File: src/rtl/axi_lite_pkg.sv
// Shared definitions for the AXI4-Lite register bridge: response codes,
// FSM state encoding and the default user-response timeout.
package axi_lite_pkg;

  localparam logic [1:0] RESP_OKAY   = 2'b00;
  localparam logic [1:0] RESP_SLVERR = 2'b10;

  localparam int unsigned TIMEOUT_CYCLES_DEFAULT = 256;

  typedef enum logic [2:0] {
    ST_IDLE,
    ST_WR_WAIT,
    ST_WR_REG,
    ST_WR_RESP,
    ST_RD_REQ,
    ST_RD_RESP
  } state_e;

  // Map the user's invalid-address flag onto an AXI response code.
  function automatic logic [1:0] resp_of(input logic invalid);
    return invalid ? RESP_SLVERR : RESP_OKAY;
  endfunction

endpackage

File: src/rtl/axi_lite_reg_bridge_if.sv
// AXI4-Lite slave-side channel bundle used by axi_lite_reg_bridge.
// master: interconnect side; slave: the bridge.
interface axi_lite_reg_bridge_if #(
  parameter int unsigned ADDR_WIDTH = 16
);

  logic                  awvalid;
  logic                  awready;
  logic [ADDR_WIDTH-1:0] awaddr;

  logic                  wvalid;
  logic                  wready;
  logic [31:0]           wdata;
  logic [3:0]            wstrb;

  logic                  bvalid;
  logic                  bready;
  logic [1:0]            bresp;

  logic                  arvalid;
  logic                  arready;
  logic [ADDR_WIDTH-1:0] araddr;

  logic                  rvalid;
  logic                  rready;
  logic [1:0]            rresp;
  logic [31:0]           rdata;

  modport master (
    output awvalid, awaddr, wvalid, wdata, wstrb, bready, arvalid, araddr, rready,
    input  awready, wready, bvalid, bresp, arready, rvalid, rresp, rdata
  );

  modport slave (
    input  awvalid, awaddr, wvalid, wdata, wstrb, bready, arvalid, araddr, rready,
    output awready, wready, bvalid, bresp, arready, rvalid, rresp, rdata
  );

endinterface

File: src/rtl/axi_lite_reg_bridge.sv
// AXI4-Lite to single-outstanding strobe-based register interface.
// One transaction in flight; writes win over a simultaneous read.
// Optional build macro AXI_LITE_TIMEOUT_EN: forces SLVERR when the user
// fails to ack/rdy within TIMEOUT_CYCLES; without it the bridge waits forever.
module axi_lite_reg_bridge
  import axi_lite_pkg::*;
#(
  parameter int unsigned ADDR_WIDTH     = 16,
  parameter int unsigned TIMEOUT_CYCLES = TIMEOUT_CYCLES_DEFAULT
) (
  input  logic                  clk,
  input  logic                  rst,
  axi_lite_reg_bridge_if.slave  axi,
  output logic [ADDR_WIDTH-1:0] o_reg_address,
  input  logic                  i_reg_invalid_addr,
  output logic                  o_reg_in_rdy,
  input  logic                  i_reg_in_ack,
  output logic [31:0]           o_reg_in_data,
  output logic [3:0]            o_reg_in_strb,
  output logic                  o_reg_out_req,
  input  logic                  i_reg_out_rdy,
  input  logic [31:0]           i_reg_out_data
);

  if (TIMEOUT_CYCLES == 0) begin : g_bad_timeout
    $error("axi_lite_reg_bridge: TIMEOUT_CYCLES must be at least 1");
  end

  state_e                state_q, state_d;
  logic                  aw_got_q, w_got_q;
  logic [ADDR_WIDTH-1:0] addr_q;
  logic [31:0]           wdata_q;
  logic [3:0]            wstrb_q;
  logic                  in_rdy_q, out_req_q;
  logic [1:0]            bresp_q, rresp_q;
  logic [31:0]           rdata_q;

  logic awready, wready, arready, bvalid, rvalid;
  logic aw_hs, w_hs, ar_hs;
  logic aw_all, w_all;
  logic timeout;

  assign aw_hs  = axi.awvalid & awready;
  assign w_hs   = axi.wvalid & wready;
  assign ar_hs  = axi.arvalid & arready;
  assign aw_all = aw_got_q | aw_hs;
  assign w_all  = w_got_q | w_hs;

`ifdef AXI_LITE_TIMEOUT_EN
  localparam int unsigned CntW = $clog2(TIMEOUT_CYCLES + 1);
  logic [CntW-1:0] to_cnt_q;
  logic            waiting;

  assign waiting = (state_q == ST_WR_REG) || (state_q == ST_RD_REQ);
  assign timeout = waiting && (to_cnt_q == CntW'(TIMEOUT_CYCLES - 1));

  // Count cycles spent waiting on the user; cleared in every other state.
  always_ff @(posedge clk) begin
    if (rst) begin
      to_cnt_q <= '0;
    end else if (waiting) begin
      to_cnt_q <= to_cnt_q + 1'b1;
    end else begin
      to_cnt_q <= '0;
    end
  end
`else
  assign timeout = 1'b0;
`endif

  // State register.
  always_ff @(posedge clk) begin
    if (rst) begin
      state_q <= ST_IDLE;
    end else begin
      state_q <= state_d;
    end
  end

  // Next-state logic.
  always_comb begin
    state_d = state_q;
    unique case (state_q)
      ST_IDLE: begin
        if (aw_hs || w_hs) begin
          state_d = (aw_hs && w_hs) ? ST_WR_REG : ST_WR_WAIT;
        end else if (ar_hs) begin
          state_d = ST_RD_REQ;
        end
      end
      ST_WR_WAIT: if (aw_all && w_all)               state_d = ST_WR_REG;
      ST_WR_REG:  if (i_reg_in_ack || timeout)       state_d = ST_WR_RESP;
      ST_WR_RESP: if (axi.bready)                    state_d = ST_IDLE;
      ST_RD_REQ:  if (i_reg_out_rdy || timeout)      state_d = ST_RD_RESP;
      ST_RD_RESP: if (axi.rready)                    state_d = ST_IDLE;
      default:                                       state_d = ST_IDLE;
    endcase
  end

  // Channel ready/valid outputs decoded from state; all held low in reset.
  always_comb begin
    awready = 1'b0;
    wready  = 1'b0;
    arready = 1'b0;
    bvalid  = 1'b0;
    rvalid  = 1'b0;
    if (!rst) begin
      unique case (state_q)
        ST_IDLE: begin
          awready = 1'b1;
          wready  = 1'b1;
          arready = !axi.awvalid && !axi.wvalid;
        end
        ST_WR_WAIT: begin
          awready = !aw_got_q;
          wready  = !w_got_q;
        end
        ST_WR_RESP: bvalid = 1'b1;
        ST_RD_RESP: rvalid = 1'b1;
        default: ;
      endcase
    end
  end

  // Capture address/data, generate entry strobes and latch responses.
  always_ff @(posedge clk) begin
    if (rst) begin
      aw_got_q  <= 1'b0;
      w_got_q   <= 1'b0;
      addr_q    <= '0;
      wdata_q   <= '0;
      wstrb_q   <= '0;
      in_rdy_q  <= 1'b0;
      out_req_q <= 1'b0;
      bresp_q   <= RESP_OKAY;
      rresp_q   <= RESP_OKAY;
      rdata_q   <= '0;
    end else begin
      if (aw_hs) begin
        addr_q <= axi.awaddr;
      end else if (ar_hs) begin
        addr_q <= axi.araddr;
      end
      if (w_hs) begin
        wdata_q <= axi.wdata;
        wstrb_q <= axi.wstrb;
      end
      // Channel-captured flags only matter while assembling a write.
      aw_got_q  <= ((state_q == ST_IDLE) || (state_q == ST_WR_WAIT)) && aw_all;
      w_got_q   <= ((state_q == ST_IDLE) || (state_q == ST_WR_WAIT)) && w_all;
      in_rdy_q  <= (state_d == ST_WR_REG) && (state_q != ST_WR_REG);
      out_req_q <= (state_d == ST_RD_REQ) && (state_q != ST_RD_REQ);
      // An ack coinciding with the timeout wins; a bare timeout is SLVERR.
      if ((state_q == ST_WR_REG) && (state_d == ST_WR_RESP)) begin
        bresp_q <= i_reg_in_ack ? resp_of(i_reg_invalid_addr) : RESP_SLVERR;
      end
      if ((state_q == ST_RD_REQ) && (state_d == ST_RD_RESP)) begin
        rresp_q <= i_reg_out_rdy ? resp_of(i_reg_invalid_addr) : RESP_SLVERR;
        rdata_q <= i_reg_out_rdy ? i_reg_out_data : '0;
      end
    end
  end

  assign axi.awready = awready;
  assign axi.wready  = wready;
  assign axi.arready = arready;
  assign axi.bvalid  = bvalid;
  assign axi.bresp   = bresp_q;
  assign axi.rvalid  = rvalid;
  assign axi.rresp   = rresp_q;
  assign axi.rdata   = rdata_q;

  assign o_reg_address = addr_q;
  assign o_reg_in_rdy  = in_rdy_q;
  assign o_reg_in_data = wdata_q;
  assign o_reg_in_strb = wstrb_q;
  assign o_reg_out_req = out_req_q;

endmodule

File: src/flat_wrapper.sv
// flat-port wrapper written by rule: the top's interface ports become plain ports
module axi_lite_reg_bridge_flat import axi_lite_pkg::*;
#(
  parameter int unsigned ADDR_WIDTH     = 16,
  parameter int unsigned TIMEOUT_CYCLES = TIMEOUT_CYCLES_DEFAULT
)
  (clk, rst, o_reg_address, i_reg_invalid_addr, o_reg_in_rdy, i_reg_in_ack, o_reg_in_data, o_reg_in_strb, o_reg_out_req, i_reg_out_rdy, i_reg_out_data, axi_awvalid, axi_awaddr, axi_wvalid, axi_wdata, axi_wstrb, axi_bready, axi_arvalid, axi_araddr, axi_rready, axi_awready, axi_wready, axi_bvalid, axi_bresp, axi_arready, axi_rvalid, axi_rresp, axi_rdata);
  axi_lite_reg_bridge_if #(.ADDR_WIDTH(ADDR_WIDTH)) axi_i ();
  input  logic clk;
  input  logic rst;
  output logic [ADDR_WIDTH-1:0] o_reg_address;
  input  logic i_reg_invalid_addr;
  output logic o_reg_in_rdy;
  input  logic i_reg_in_ack;
  output logic [31:0] o_reg_in_data;
  output logic [3:0] o_reg_in_strb;
  output logic o_reg_out_req;
  input  logic i_reg_out_rdy;
  input  logic [31:0] i_reg_out_data;
  input wire logic [$bits(axi_i.awvalid)-1:0] axi_awvalid;
  input wire logic [$bits(axi_i.awaddr)-1:0] axi_awaddr;
  input wire logic [$bits(axi_i.wvalid)-1:0] axi_wvalid;
  input wire logic [$bits(axi_i.wdata)-1:0] axi_wdata;
  input wire logic [$bits(axi_i.wstrb)-1:0] axi_wstrb;
  input wire logic [$bits(axi_i.bready)-1:0] axi_bready;
  input wire logic [$bits(axi_i.arvalid)-1:0] axi_arvalid;
  input wire logic [$bits(axi_i.araddr)-1:0] axi_araddr;
  input wire logic [$bits(axi_i.rready)-1:0] axi_rready;
  output wire logic [$bits(axi_i.awready)-1:0] axi_awready;
  output wire logic [$bits(axi_i.wready)-1:0] axi_wready;
  output wire logic [$bits(axi_i.bvalid)-1:0] axi_bvalid;
  output wire logic [$bits(axi_i.bresp)-1:0] axi_bresp;
  output wire logic [$bits(axi_i.arready)-1:0] axi_arready;
  output wire logic [$bits(axi_i.rvalid)-1:0] axi_rvalid;
  output wire logic [$bits(axi_i.rresp)-1:0] axi_rresp;
  output wire logic [$bits(axi_i.rdata)-1:0] axi_rdata;
  assign axi_i.awvalid = axi_awvalid;
  assign axi_i.awaddr = axi_awaddr;
  assign axi_i.wvalid = axi_wvalid;
  assign axi_i.wdata = axi_wdata;
  assign axi_i.wstrb = axi_wstrb;
  assign axi_i.bready = axi_bready;
  assign axi_i.arvalid = axi_arvalid;
  assign axi_i.araddr = axi_araddr;
  assign axi_i.rready = axi_rready;
  assign axi_awready = axi_i.awready;
  assign axi_wready = axi_i.wready;
  assign axi_bvalid = axi_i.bvalid;
  assign axi_bresp = axi_i.bresp;
  assign axi_arready = axi_i.arready;
  assign axi_rvalid = axi_i.rvalid;
  assign axi_rresp = axi_i.rresp;
  assign axi_rdata = axi_i.rdata;
  axi_lite_reg_bridge #(.ADDR_WIDTH(ADDR_WIDTH), .TIMEOUT_CYCLES(TIMEOUT_CYCLES)) u_core (.clk(clk), .rst(rst), .axi(axi_i), .o_reg_address(o_reg_address), .i_reg_invalid_addr(i_reg_invalid_addr), .o_reg_in_rdy(o_reg_in_rdy), .i_reg_in_ack(i_reg_in_ack), .o_reg_in_data(o_reg_in_data), .o_reg_in_strb(o_reg_in_strb), .o_reg_out_req(o_reg_out_req), .i_reg_out_rdy(i_reg_out_rdy), .i_reg_out_data(i_reg_out_data));
endmodule
File: config.mk
export PLATFORM = asap7
export DESIGN_NAME = axi_lite_reg_bridge_flat
export DESIGN_NICKNAME = d
export VERILOG_FILES = /design/src/rtl/axi_lite_pkg.sv /design/src/rtl/axi_lite_reg_bridge_if.sv /design/src/rtl/axi_lite_reg_bridge.sv /design/src/flat_wrapper.sv
export SDC_FILE = /design/constraint.sdc
export NUM_CORES = 1
export LEC_CHECK = 0
export BUFFER_PORTS_ARGS = -buffer_cell BUFx2_ASAP7_75t_R
export CORE_UTILIZATION = 45
export CORNER = TC
export CTS_BUF_LIST = BUFx4_ASAP7_75t_R
export DETAILED_ROUTE_END_ITERATION = 10
export PLACE_DENSITY = 0.89
export SLEW_MARGIN = 20
export SYNTH_ARGS = -nofsm -noshare
export SYNTH_HDL_FRONTEND = slang
export SYNTH_SLANG_ARGS = --single-unit
File: constraint.sdc
# times in ps, capacitances in fF
create_clock -name clk -period 222 [get_ports clk]
set_input_delay 44.4 -clock clk [delete_from_list [all_inputs] [get_ports clk]]
set_output_delay 44.4 -clock clk [all_outputs]
set_load 0.5 [all_outputs]
==> results of run 1 <==
## critical path: stages (launching register included)
cell and delay [ps]:
DFFHQNx1 70, BUFx3 28, AND4x1 34, AND3x1 28, BUFx3 18
## Yosys cell counts
| cell type | instances | area share [%] |
|---|---|---|
| OR4x1 | 1 | 0.18 |
| AND3x1 | 4 | 0.61 |
| BUFx12f | 2 | 0.91 |
| OAI21x1 | 1 | 0.20 |
| BUFx2 | 23 | 2.9 |
| OAI22x1 | 17 | 4.3 |
| AO32x1 | 2 | 0.40 |
| BUFx6f | 1 | 0.25 |
| AO22x1 | 1 | 0.23 |
| BUFx4f | 3 | 0.61 |
| OR5x1 | 1 | 0.20 |
| OR3x1 | 2 | 0.30 |
| AND4x1 | 2 | 0.35 |
| AND2x4 | 1 | 0.25 |
| AOI211x1 | 16 | 4.8 |
| OA211x2 | 71 | 14 |
| BUFx3 | 4 | 0.61 |
| AND2x2 | 2 | 0.30 |
| XOR2x2 | 1 | 0.28 |
| OA21x2 | 5 | 0.88 |
| INVx1 | 100 | 7.6 |
| NAND2x1 | 71 | 11 |
| NOR2x1 | 5 | 0.76 |
| OR2x2 | 2 | 0.30 |
| AO222x2 | 1 | 0.30 |
| TIELOx1 | 1 | 0.076 |
| DFFHQNx1 | 93 | 47 |
| OR4x2 | 1 | 0.20 |
| NAND2x2 | 1 | 0.25 |
## cell families (layout without fill, tap and decap cells)
kind of cell	count (synthesis)	in the layout
flip-flops	93	93
other	1	2
buffers and inverters	133	397
AND/OR/NAND/NOR	93	94
XOR/XNOR	1	1
AO/OA/AOI/OAI	114	114
## layer usage
layer	up-vias	wire, um	GRT usage [%]
M5	0	108	4.870
M2	2491	520	20.70
M7	-	0	0
M3	341	719	19.88
M6	0	0	0
M1	1939	-	-
M4	120	155	4.095
## per-stage QoR
stage          power, mW  setup slack (ps)  util (%)
2_1_floorplan     0.7886            -21.62         -
3_3_place_gp      0.8874            -26.94     61.71
3_5_place_dp      0.8944            -31.20     61.71
4_1_cts            1.210            -65.19     68.18
5_1_grt            1.257            -73.49     69.79
6_report           1.220            -65.42     69.79
## final cells by class
| cell class | instances | area share [%] |
|---|---|---|
| clock buffer | 11 | 1.288 |
| clock inverter | 4 | 0.3512 |
| inverter | 100 | 5.033 |
| multi-input combinational | 209 | 30.90 |
| sequential | 93 | 31.14 |
| tap | 82 | 2.742 |
| tie | 2 | 0.1003 |
| timing repair buffer | 282 | 28.44 |
## registers in the layout, indices dropped and copies added, names as in the netlist
name,count
u_core.axi.rdata,32
u_core.o_reg_address,16
u_core.o_reg_in_rdy,1
u_core.o_reg_out_req,1
u_core.o_reg_in_data,32
u_core.state_q,3
u_core.o_reg_in_strb,4
u_core.axi.bresp,1
u_core.w_got_q,1
u_core.axi.rresp,1
u_core.aw_got_q,1
## worst paths after layout
kind | from | to | slack [ps]
max reg2reg | u_core.state_q[0]$_SDFF_PP0_ | u_core.o_reg_in_strb[3]$_SDFFE_PP0P_ | -47
min | axi_awaddr[8] | u_core.o_reg_address[8]$_SDFFE_PP0P_ | 3
max | u_core.state_q[1]$_SDFF_PP0_ | axi_arready | -65
min reg2reg | u_core.o_reg_address[4]$_SDFFE_PP0P_ | u_core.o_reg_address[4]$_SDFFE_PP0P_ | 58
## report_power, final
group / switching (mW) / internal (mW)
Clock: 0.164 / 0.0969
Sequential: 0.0381 / 0.558
Combinational: 0.149 / 0.214
## what timing repair did
action / in CTS / in global routing
setup buffers: 12 / 5
pin swaps: 44 / 23
resized for setup: 73 / 22
endpoints found under the setup margin: 95 / 95
hold buffers: 5 / 15
endpoints found under the hold margin: 5 / 12
cloned: 16 / 0
==> qor.yml, run 1 <==
dpl.hpwl_um: 1098
multi_input_area_um2: 26.94
wirelength_um: 1503
arrival_ps: 243
setup_violations: 94
yosys_warnings: 1
wire_per_inst_um: 1.920
path_class: "reg2out"
overflow: 0
die_h_um: 13.34
fmax_mhz: 3479
syn-mean-instance-area_um2: 0.1329
hold_path_class: "in2reg"
ys_seq_area_share_pct: 46.90
min_period_ps: 287.4
clk_path_buf_depth: 2
power_density_nw_per_um2: 14000
ctsHtreeMaxLevel: 3
register_area_um2: 27.15
synth_compound_area_share_pct: 25.47
coreArea_um2: 124.9
vias: 4891
initial_utilization_pct: 46.28
numPortBuffers: 202
syn_to_final_growth_pct: 50.78
final_cell_mix: "218 x BUFx2, 99 x INVx1, 91 x DFFHQNx1, 71 x OA211x2, 57 x NAND2x2"
antenna_cells: 0
die_w_um: 13.34
crit_path_end_kind: "output port"
cts_buffers: 9
grt_pass1_vias: 4818
finalHoldViolations: 0
clk_latency_ps: 65
synth_comb_area_leader: "compound AO/OA/AOI/OAI gates"
synthSimpleGateAreaFrac_pct: 14.45
path_clk_slew_ps: 27
grt_max_degree: 41
crit_required_ps: 178
post-route-period-util_pct: 129.5
slew_headroom_pct: 80.63
grt_usage_pct: 10.06
drive_gt1_share_pct: 63.91
first_pass_iters: 4
synthAdderAreaFrac_pct: 0
final_common_cell: "BUFx2"
ys_ff_latch: 93
cts_tree: "built"
cp_max_fo: 4
tightestPinTransition_ps: 61.98
maxCapViolations: 0
rsz0062_at_grt: "true"
rows: 41
instances_no_fill: 783
cts.sinks: 93
fin_ws_ps: -65.42
ios: 205
grt_pass1_wl_um: 2306
drv_slew: 0
dieArea_um2: 177.8
worst_clock_skew_ps: 4.323
final_area_um2: 87.19
nets: 807
ctsRootBufferMaster: "BUFx4"
drt_iter0_drc: 163
synth_cell_types: 29
status: "complete, but fails checks"
ant_nets: 0
syn_area_um2: 57.82
cp-start-kind: "register"
place_area_um2: 77.10
drc: 0
holdPathStages: 3
fillers: 519
cellLeakagePower_nw: 89.27
synth_xor_area_share_pct: 0.2774
place.gp.congestion: 0.5991
violations: "negative setup slack"
worst_r2r_path_depth: 8
hold-worst-slack_ps: 3.185
syn_inst: 435
fin_setup_tns_ps: -3656
placed_cells: 719
ir_worst_vdd_mv: 7.875
viasPerCell: 6.246
(Power assumes the default switching activity.)
==> run 2: changes to the inputs <==
Settings changed: ABC_AREA set to 1, CORE_UTILIZATION 45 to 46, PLACE_DENSITY 0.89 to 0.88.
==> run 2 against run 1 <==
  * The flow still finishes with violations (negative setup slack)
  * Combinational power shrank 1%
  * Final area grew 9.8%
  * Critical path depth rose by 1
  * Total power fell by 3.4%
  * Sequential cell count did not move
  * Setup slack better by 11 ps
  * Largest cell class is now multi-input gates
  * Highest routed layer unchanged
==> qor.yml, run 2 <==
status: "complete, but fails checks"  # unchanged
violations: "negative setup slack"  # unchanged
cp-start-kind: "register"  # unchanged
power_mw: 1.178  # was 1.220 mW
post-route-period-util_pct: 124.4  # was 129.5%
min_period_ps: 276.2  # was 287.4 ps
initial_utilization_pct: 47.25  # was 46.28%
final_common_cell: "BUFx2"  # unchanged
crit_required_ps: 178  # about the same
ir_worst_vdd_mv: 6.649  # was 7.875 mV
path_class: "reg2out"  # unchanged
ys_top_cells_by_area: "DFFHQNx1 42%, AOI21x1 10%, OAI21x1 9.2%"  # was DFFHQNx1 47%, OA211x2 14%, NAND2x1 11%
nets: 931  # was 807
ant_nets: 0  # unchanged
yosysTopAreaCell: "DFFHQNx1"  # unchanged
ctsRootBufferMaster: "BUFx4"  # unchanged
grt_pass1_wl_um: 2505  # was 2306 um
dieArea_um2: 192.5  # was 177.8 um2
ios: 205  # unchanged
yosys_warnings: 1  # unchanged
yosysMostFrequentCell: "INVx1"  # unchanged
syn_area_um2: 64.88  # was 57.82 um2
overflow: 0  # unchanged
drv_slew: 0  # unchanged
slew_headroom_pct: 73.36  # was 80.63%
synthArstFlopShare_pct: 0  # unchanged
numPortBuffers: 202  # unchanged
clk_latency_ps: 64  # was 65 ps
viasPerCell: 6.173  # was 6.246
rsz0062_at_grt: "true"  # unchanged
grt_max_degree: 49  # was 41
synth.top_cell.area_share_pct: 41.80  # was 46.90%
fillers: 611  # was 519
drt_iter0_drc: 74  # was 163
synthTopCellsByCount: "130 x INVx1, 93 x DFFHQNx1, 56 x AOI21x1"  # was 100 x INVx1, 93 x DFFHQNx1, 71 x NAND2x1, 71 x OA211x2, 23 x BUFx2
cts_tree: "built"  # unchanged
die_h_um: 13.88  # was 13.34 um
clk_path_buf_depth: 2  # unchanged
cts.sinks: 93  # unchanged
ys.flop_type: "DFFHQNx1"  # unchanged
cp_max_fo: 3  # was 4
setup_violations: 94  # unchanged
wire_per_inst_um: 1.857  # was 1.920 um
power_density_nw_per_um2: 12310  # was 14,000 nW/um2
hold_path_class: "in2reg"  # unchanged
tightestPinTransition_ps: 85.25  # was 61.98 ps
finalHoldViolations: 0  # unchanged
grt_usage_pct: 10.03  # was 10.06%
ctsHtreeMaxLevel: 3  # unchanged
synth_cell_types: 26  # was 29
die_w_um: 13.88  # was 13.34 um
drc: 0  # unchanged
rows: 43  # was 41
cellLeakagePower_nw: 97.13  # was 89.27 nW
crit_path_end_kind: "output port"  # unchanged
grt_pass1_vias: 5369  # was 4,818
arrival_ps: 232  # was 243 ps
antenna_cells: 0  # unchanged
syn-mean-instance-area_um2: 0.1238  # was 0.1329 um2
final_cell_mix: "233 x BUFx2, 127 x INVx1, 91 x DFFHQNx1, 56 x AOI21x1, 51 x OAI21x1"  # was 218 x BUFx2, 99 x INVx1, 91 x DFFHQNx1, 71 x OA211x2, 57 x NAND2x2
ys_ff_latch: 93  # unchanged
vias: 5630  # was 4,891
fin_ws_ps: -54.15  # was -65.42 ps
cts_buffers: 9  # unchanged
syn_inst: 524  # was 435
fmax_mhz: 3621  # was 3479 MHz
maxCapViolations: 0  # unchanged
ys_seq_area_share_pct: 41.80  # was 46.90%
dr_wl_m4_um: 209  # was 155 um
drive_gt1_share_pct: 51.82  # was 63.91%
worst_clock_skew_ps: 3.562  # was 4.323 ps
syn_to_final_growth_pct: 47.55  # was 50.78%
m2_length_um: 558  # was 520 um
path_clk_slew_ps: 26  # was 27 ps
coreArea_um2: 137.3  # was 124.9 um2
place.gp.congestion: 0.5871  # was 0.5991
wirelength_um: 1694  # was 1503 um
wl_m3_um: 822  # was 719 um
first_pass_iters: 4  # unchanged
dpl.hpwl_um: 1168  # was 1098 um
fin_setup_tns_ps: -2164  # was -3656 ps
==> run 2: cell count changes in the layout (fill, tap and decap cells not counted), sizes merged, moves of 7 or more <==
| cell | previous run | this run |
|---|---|---|
| AOI211 | 16 | 0 |
| NOR2 | 5 | 12 |
| BUF | 293 | 330 |
| AOI21 | 0 | 56 |
| OAI22 | 17 | 0 |
| OA211 | 71 | 34 |
| AND2 | 4 | 19 |
| AND4 | 2 | 19 |
| OAI21 | 1 | 51 |
| INV | 104 | 137 |
| NAND2 | 72 | 57 |
==> run 2: stage by stage <==
stage	hold slack (ps)	area [um2]	setup WS, ps	cells	utilization, %
5_1_grt	0.3796	95.73	-63.60	912	69.73
4_1_cts	1.591	90.72	-57.14	886	66.07
3_5_place_dp	53.12	83.50	-21.97	815	60.82
2_1_floorplan	51.39	65.90	-48.58	525	-
6_report	4.217	95.73	-54.15	912	69.73
3_3_place_gp	52.67	83.50	-16.60	815	60.82
==> run 2: worst max-delay path, cell delays in order (launching register included) <==
cell,delay (ps)
DFFHQNx2,69
BUFx3,26
BUFx6f,18
NOR2x2,11
AND3x1,25
BUFx3,19
==> run 2: logic make-up after synthesis <==
kind of cell / count (synthesis) / share of synthesized area (%)
buffers and inverters: 167 / 13.51
AND/OR/NAND/NOR: 117 / 18.45
AO/OA/AOI/OAI: 145 / 25.93
other: 1 / 0.06742
XOR/XNOR: 1 / 0.2472
flip-flops: 93 / 41.80
==> run 2: area by class of cell <==
type / count / area (um2) / area share [%]
timing repair inverter: 1 / 0.1021 / 0.1066
multi-input combinational: 264 / 30.34 / 31.69
tie: 2 / 0.08748 / 0.09138
tap: 86 / 2.508 / 2.620
clock buffer: 12 / 1.225 / 1.279
inverter: 132 / 5.963 / 6.229
clock inverter: 4 / 0.2333 / 0.2437
sequential: 93 / 27.15 / 28.36
timing repair buffer: 318 / 28.12 / 29.38
==> run 2: metal layers <==
| metal | vias up | GRT usage (%) | share of wire, % |
|---|---|---|---|
| M7 | - | 0 | 0 |
| M6 | 0 | 0 | 0 |
| M5 | 0 | 4.024 | 6.1 |
| M4 | 112 | 4.924 | 12 |
| M3 | 399 | 20.61 | 49 |
| M2 | 2895 | 19.59 | 33 |
| M1 | 2224 | - | - |
==> run 2: power by group <==
| part | internal [mW] | switching (mW) |
|---|---|---|
| Combinational | 0.183 | 0.174 |
| Clock | 0.101 | 0.157 |
| Sequential | 0.543 | 0.0192 |
==> run 2: path summary, 6_finish.rpt <==
path	depth (start not counted)	from	slack, ps	to
setup / recovery	5	u_core.state_q[2]$_SDFF_PP0_	-54	axi_rvalid
hold reg to reg	1	u_core.o_reg_in_data[0]$_SDFFE_PP0P_	52	u_core.o_reg_in_data[0]$_SDFFE_PP0P_
hold / removal	3	axi_wdata[7]	4	u_core.o_reg_in_data[7]$_SDFFE_PP0P_
setup reg to reg	9	u_core.state_q[2]$_SDFF_PP0_	-36	u_core.o_reg_address[5]$_SDFFE_PP0P_
==> run 2: timing repair <==
item | in CTS | in global routing
gates resized for setup | 45 | 48
endpoints found under the setup margin | 93 | 95
pin swaps | 8 | 33
endpoints found under the hold margin | 35 | 0
hold buffers | 35 | 0
gates cloned | 9 | 9
setup buffers | 11 | 20
==> run 3: changes to the inputs <==
Settings changed: CORE_MARGIN set to 1.2, CORE_UTILIZATION 46 to 30, PLACE_DENSITY 0.88 to 0.66.
==> run 3 against run 2 <==
  * The run still ends with negative setup slack unresolved
  * Sequential cell count stayed put
  * Non-clock buffer count rose by 12
  * Hold slack better by 2.6 ps
  * Clock power rose by 7%
  * Critical path type unchanged
  * Largest power group unchanged
==> qor.yml, run 3 (synthesis gave the netlist of run 2 again) <==
wirelength_um: 1751  # was 1694 um
wire_per_inst_um: 1.857  # about the same
arrival_ps: 234  # was 232 ps
rsz0062_at_grt: "true"  # unchanged
slowest_stage: "DFFHQNx2"  # unchanged
final_common_cell: "BUFx2"  # unchanged
multi_input_area_um2: 31.41  # was 30.34 um2
rows: 53  # was 43
fin_ws_ps: -56.77  # was -54.15 ps
timing.rr.start: "u_core.state_q[2]$_SDFF_PP0_"  # unchanged
cts_tree: "built"  # unchanged
min_period_ps: 278.8  # was 276.2 ps
cp-start-kind: "register"  # unchanged
finalHoldViolations: 0  # unchanged
ctsRootBufferMaster: "BUFx4"  # unchanged
clk_path_buf_depth: 2  # unchanged
tightestPinTransition_ps: 60.00  # was 85.25 ps
nets: 942  # was 931
clk_latency_ps: 66  # was 64 ps
first_pass_iters: 4  # unchanged
grt_max_degree: 29  # was 49
ir_worst_vdd_mv: 3.304  # was 6.649 mV
die_h_um: 17.11  # was 13.88 um
ios: 205  # unchanged
fmax_mhz: 3587  # was 3621 MHz
crit_path_start: "u_core.state_q[2]$_SDFF_PP0_"  # unchanged
syn_to_final_growth_pct: 53.19  # was 47.55%
dpl.hpwl_um: 1239  # was 1168 um
pre_cts_ws_ps: -20.75  # was -21.97 ps
p_comb_share_pct: 30.6  # was 30.4%
slowest_delay_ps: 72  # was 69 ps
cellLeakagePower_nw: 102.4  # was 97.13 nW
p_int_mw: 0.8245  # was 0.8278 mW
maxCapViolations: 0  # unchanged
path_clk_slew_ps: 29  # was 26 ps
vias: 5411  # was 5,630
ant_nets: 0  # unchanged
crit_family: "flip-flops"  # unchanged
cts_buffers: 9  # unchanged
numPortBuffers: 202  # unchanged
setup_violations: 94  # unchanged
grt_pass1_wl_um: 2740  # was 2505 um
fillers: 1037  # was 611
status: "complete, but fails checks"  # unchanged
drc: 0  # unchanged
final_cell_mix: "233 x BUFx2, 126 x INVx1, 91 x DFFHQNx1, 56 x AOI21x1, 51 x OAI21x1"  # was 233 x BUFx2, 127 x INVx1, 91 x DFFHQNx1, 56 x AOI21x1, 51 x OAI21x1
drt_iter0_drc: 58  # was 74
pwr-share-seq_pct: 46.6  # was 47.7%
viasPerCell: 5.738  # was 6.173
path_cells: "NAND2x2 -> NOR2x1 -> BUFx3 -> AND2x4 -> BUFx6f"  # was BUFx3 -> BUFx6f -> NOR2x2 -> AND3x1 -> BUFx3
cts.sinks: 93  # unchanged
coreArea_um2: 209.4  # was 137.3 um2
violations: "negative setup slack"  # unchanged
crit_required_ps: 178  # about the same
path_class: "reg2out"  # unchanged
slew_headroom_pct: 81.25  # was 73.36%
hold-worst-slack_ps: 6.819  # was 4.217 ps
antenna_cells: 0  # unchanged
overflow: 0  # unchanged
dieArea_um2: 292.6  # was 192.5 um2
drv_slew: 0  # unchanged
drive_gt1_share_pct: 55.08  # was 51.82%
clock_power_share_pct: 22.8  # was 21.9%
initial_utilization_pct: 30.98  # was 47.25%
cp_max_fo: 2  # was 3
crit_path_end_kind: "output port"  # unchanged
grt_usage_pct: 7.263  # was 10.03%
power_mw: 1.206  # was 1.178 mW
path_buf_inv: 2  # was 3
grt_pass1_vias: 5339  # was 5,369
power_density_nw_per_um2: 12130  # was 12,310 nW/um2
hold_path_class: "in2reg"  # unchanged
worst_clock_skew_ps: 4.194  # was 3.562 ps
min-delay-start: "axi_bready"  # was axi_wdata[7]
register_area_um2: 27.15  # unchanged
post-route-period-util_pct: 125.6  # was 124.4%
switching_share_pct: 31.60  # was 29.74%
ctsHtreeMaxLevel: 3  # unchanged
p_sw_mw: 0.3809  # was 0.3504 mW
place.gp.congestion: 0.5431  # was 0.5871
die_w_um: 17.11  # was 13.88 um
run 3: changes by cell type in the layout (fill, tap and decap cells not counted), moves of 3 or more:
cell,change
BUFx12f,+3
BUFx3,+7
BUFx4,-3
BUFx6f,+3
NAND2x1,-22
NAND2x2,+22
run 3: layout make-up:
| cell class | instances | area share, % |
|---|---|---|
| Clock buffer | 9 | 0.9242 |
| Clock inverter | 7 | 0.8215 |
| Inverter | 132 | 6.014 |
| Multi-Input combinational cell | 263 | 31.60 |
| Sequential cell | 93 | 27.31 |
| Tap cell | 106 | 3.110 |
| Tie cell | 2 | 0.08802 |
| Timing Repair Buffer | 330 | 30.03 |
| Timing Repair inverter | 1 | 0.1027 |
run 3: final timing paths:
check | depth (start not counted) | slack, ps | end
setup / recovery | 5 | -57 | axi_arready
hold / removal | 3 | 7 | u_core.state_q[1]$_SDFF_PP0_
setup reg to reg | 8 | -46 | u_core.axi.rdata[11]$_SDFFE_PP0P_
hold reg to reg | 1 | 52 | u_core.o_reg_in_data[29]$_SDFFE_PP0P_
run 3: worst reg2reg max path, delay by kind of cell (launching register included):
kind	cells	stage delay [ps]
buffers and inverters	5	99
flip-flops	1	72
AND/OR/NAND/NOR	2	60
AO/OA/AOI/OAI	1	34
run 3: repair_timing:
action                                 CTS  global route
cloned                                  12             2
gates resized for setup                 91            35
setup endpoints to repair               93            95
hold buffers                            36             0
endpoints found under the hold margin   36             0
setup buffers                           21            20
pin swaps                               14            33
run 3: power by group through the flow:
stage          Combinational [mW]  Clock, mW  Sequential, mW
2_1_floorplan               0.184          0           0.583
3_3_place_gp                0.282          0           0.583
3_5_place_dp                0.283          0           0.583
4_1_cts                     0.343      0.283           0.561
5_1_grt                     0.388      0.298           0.563
6_report                    0.369      0.275           0.561
run 3: metal layers:
layer | GRT usage, % | vias up | wire length (um)
M4 | 3.372 | 122 | 172
M2 | 15.26 | 2732 | 677
M1 | - | 2244 | -
M7 | 0 | - | 0
M3 | 13.47 | 311 | 773
M5 | 3.658 | 2 | 128
M6 | 0 | 0 | 0
run 3: metrics by stage:
stage	utilization [%]	instance area, um2	setup TNS (ps)	cells
5_1_grt	47.46	99.39	-3504	943
3_5_place_dp	40.29	84.37	-954.1	839
2_1_floorplan	-	65.90	-1806	525
3_3_place_gp	40.29	84.37	-755.2	839
4_1_cts	45.78	95.86	-2869	924
6_report	47.46	99.39	-2909	943
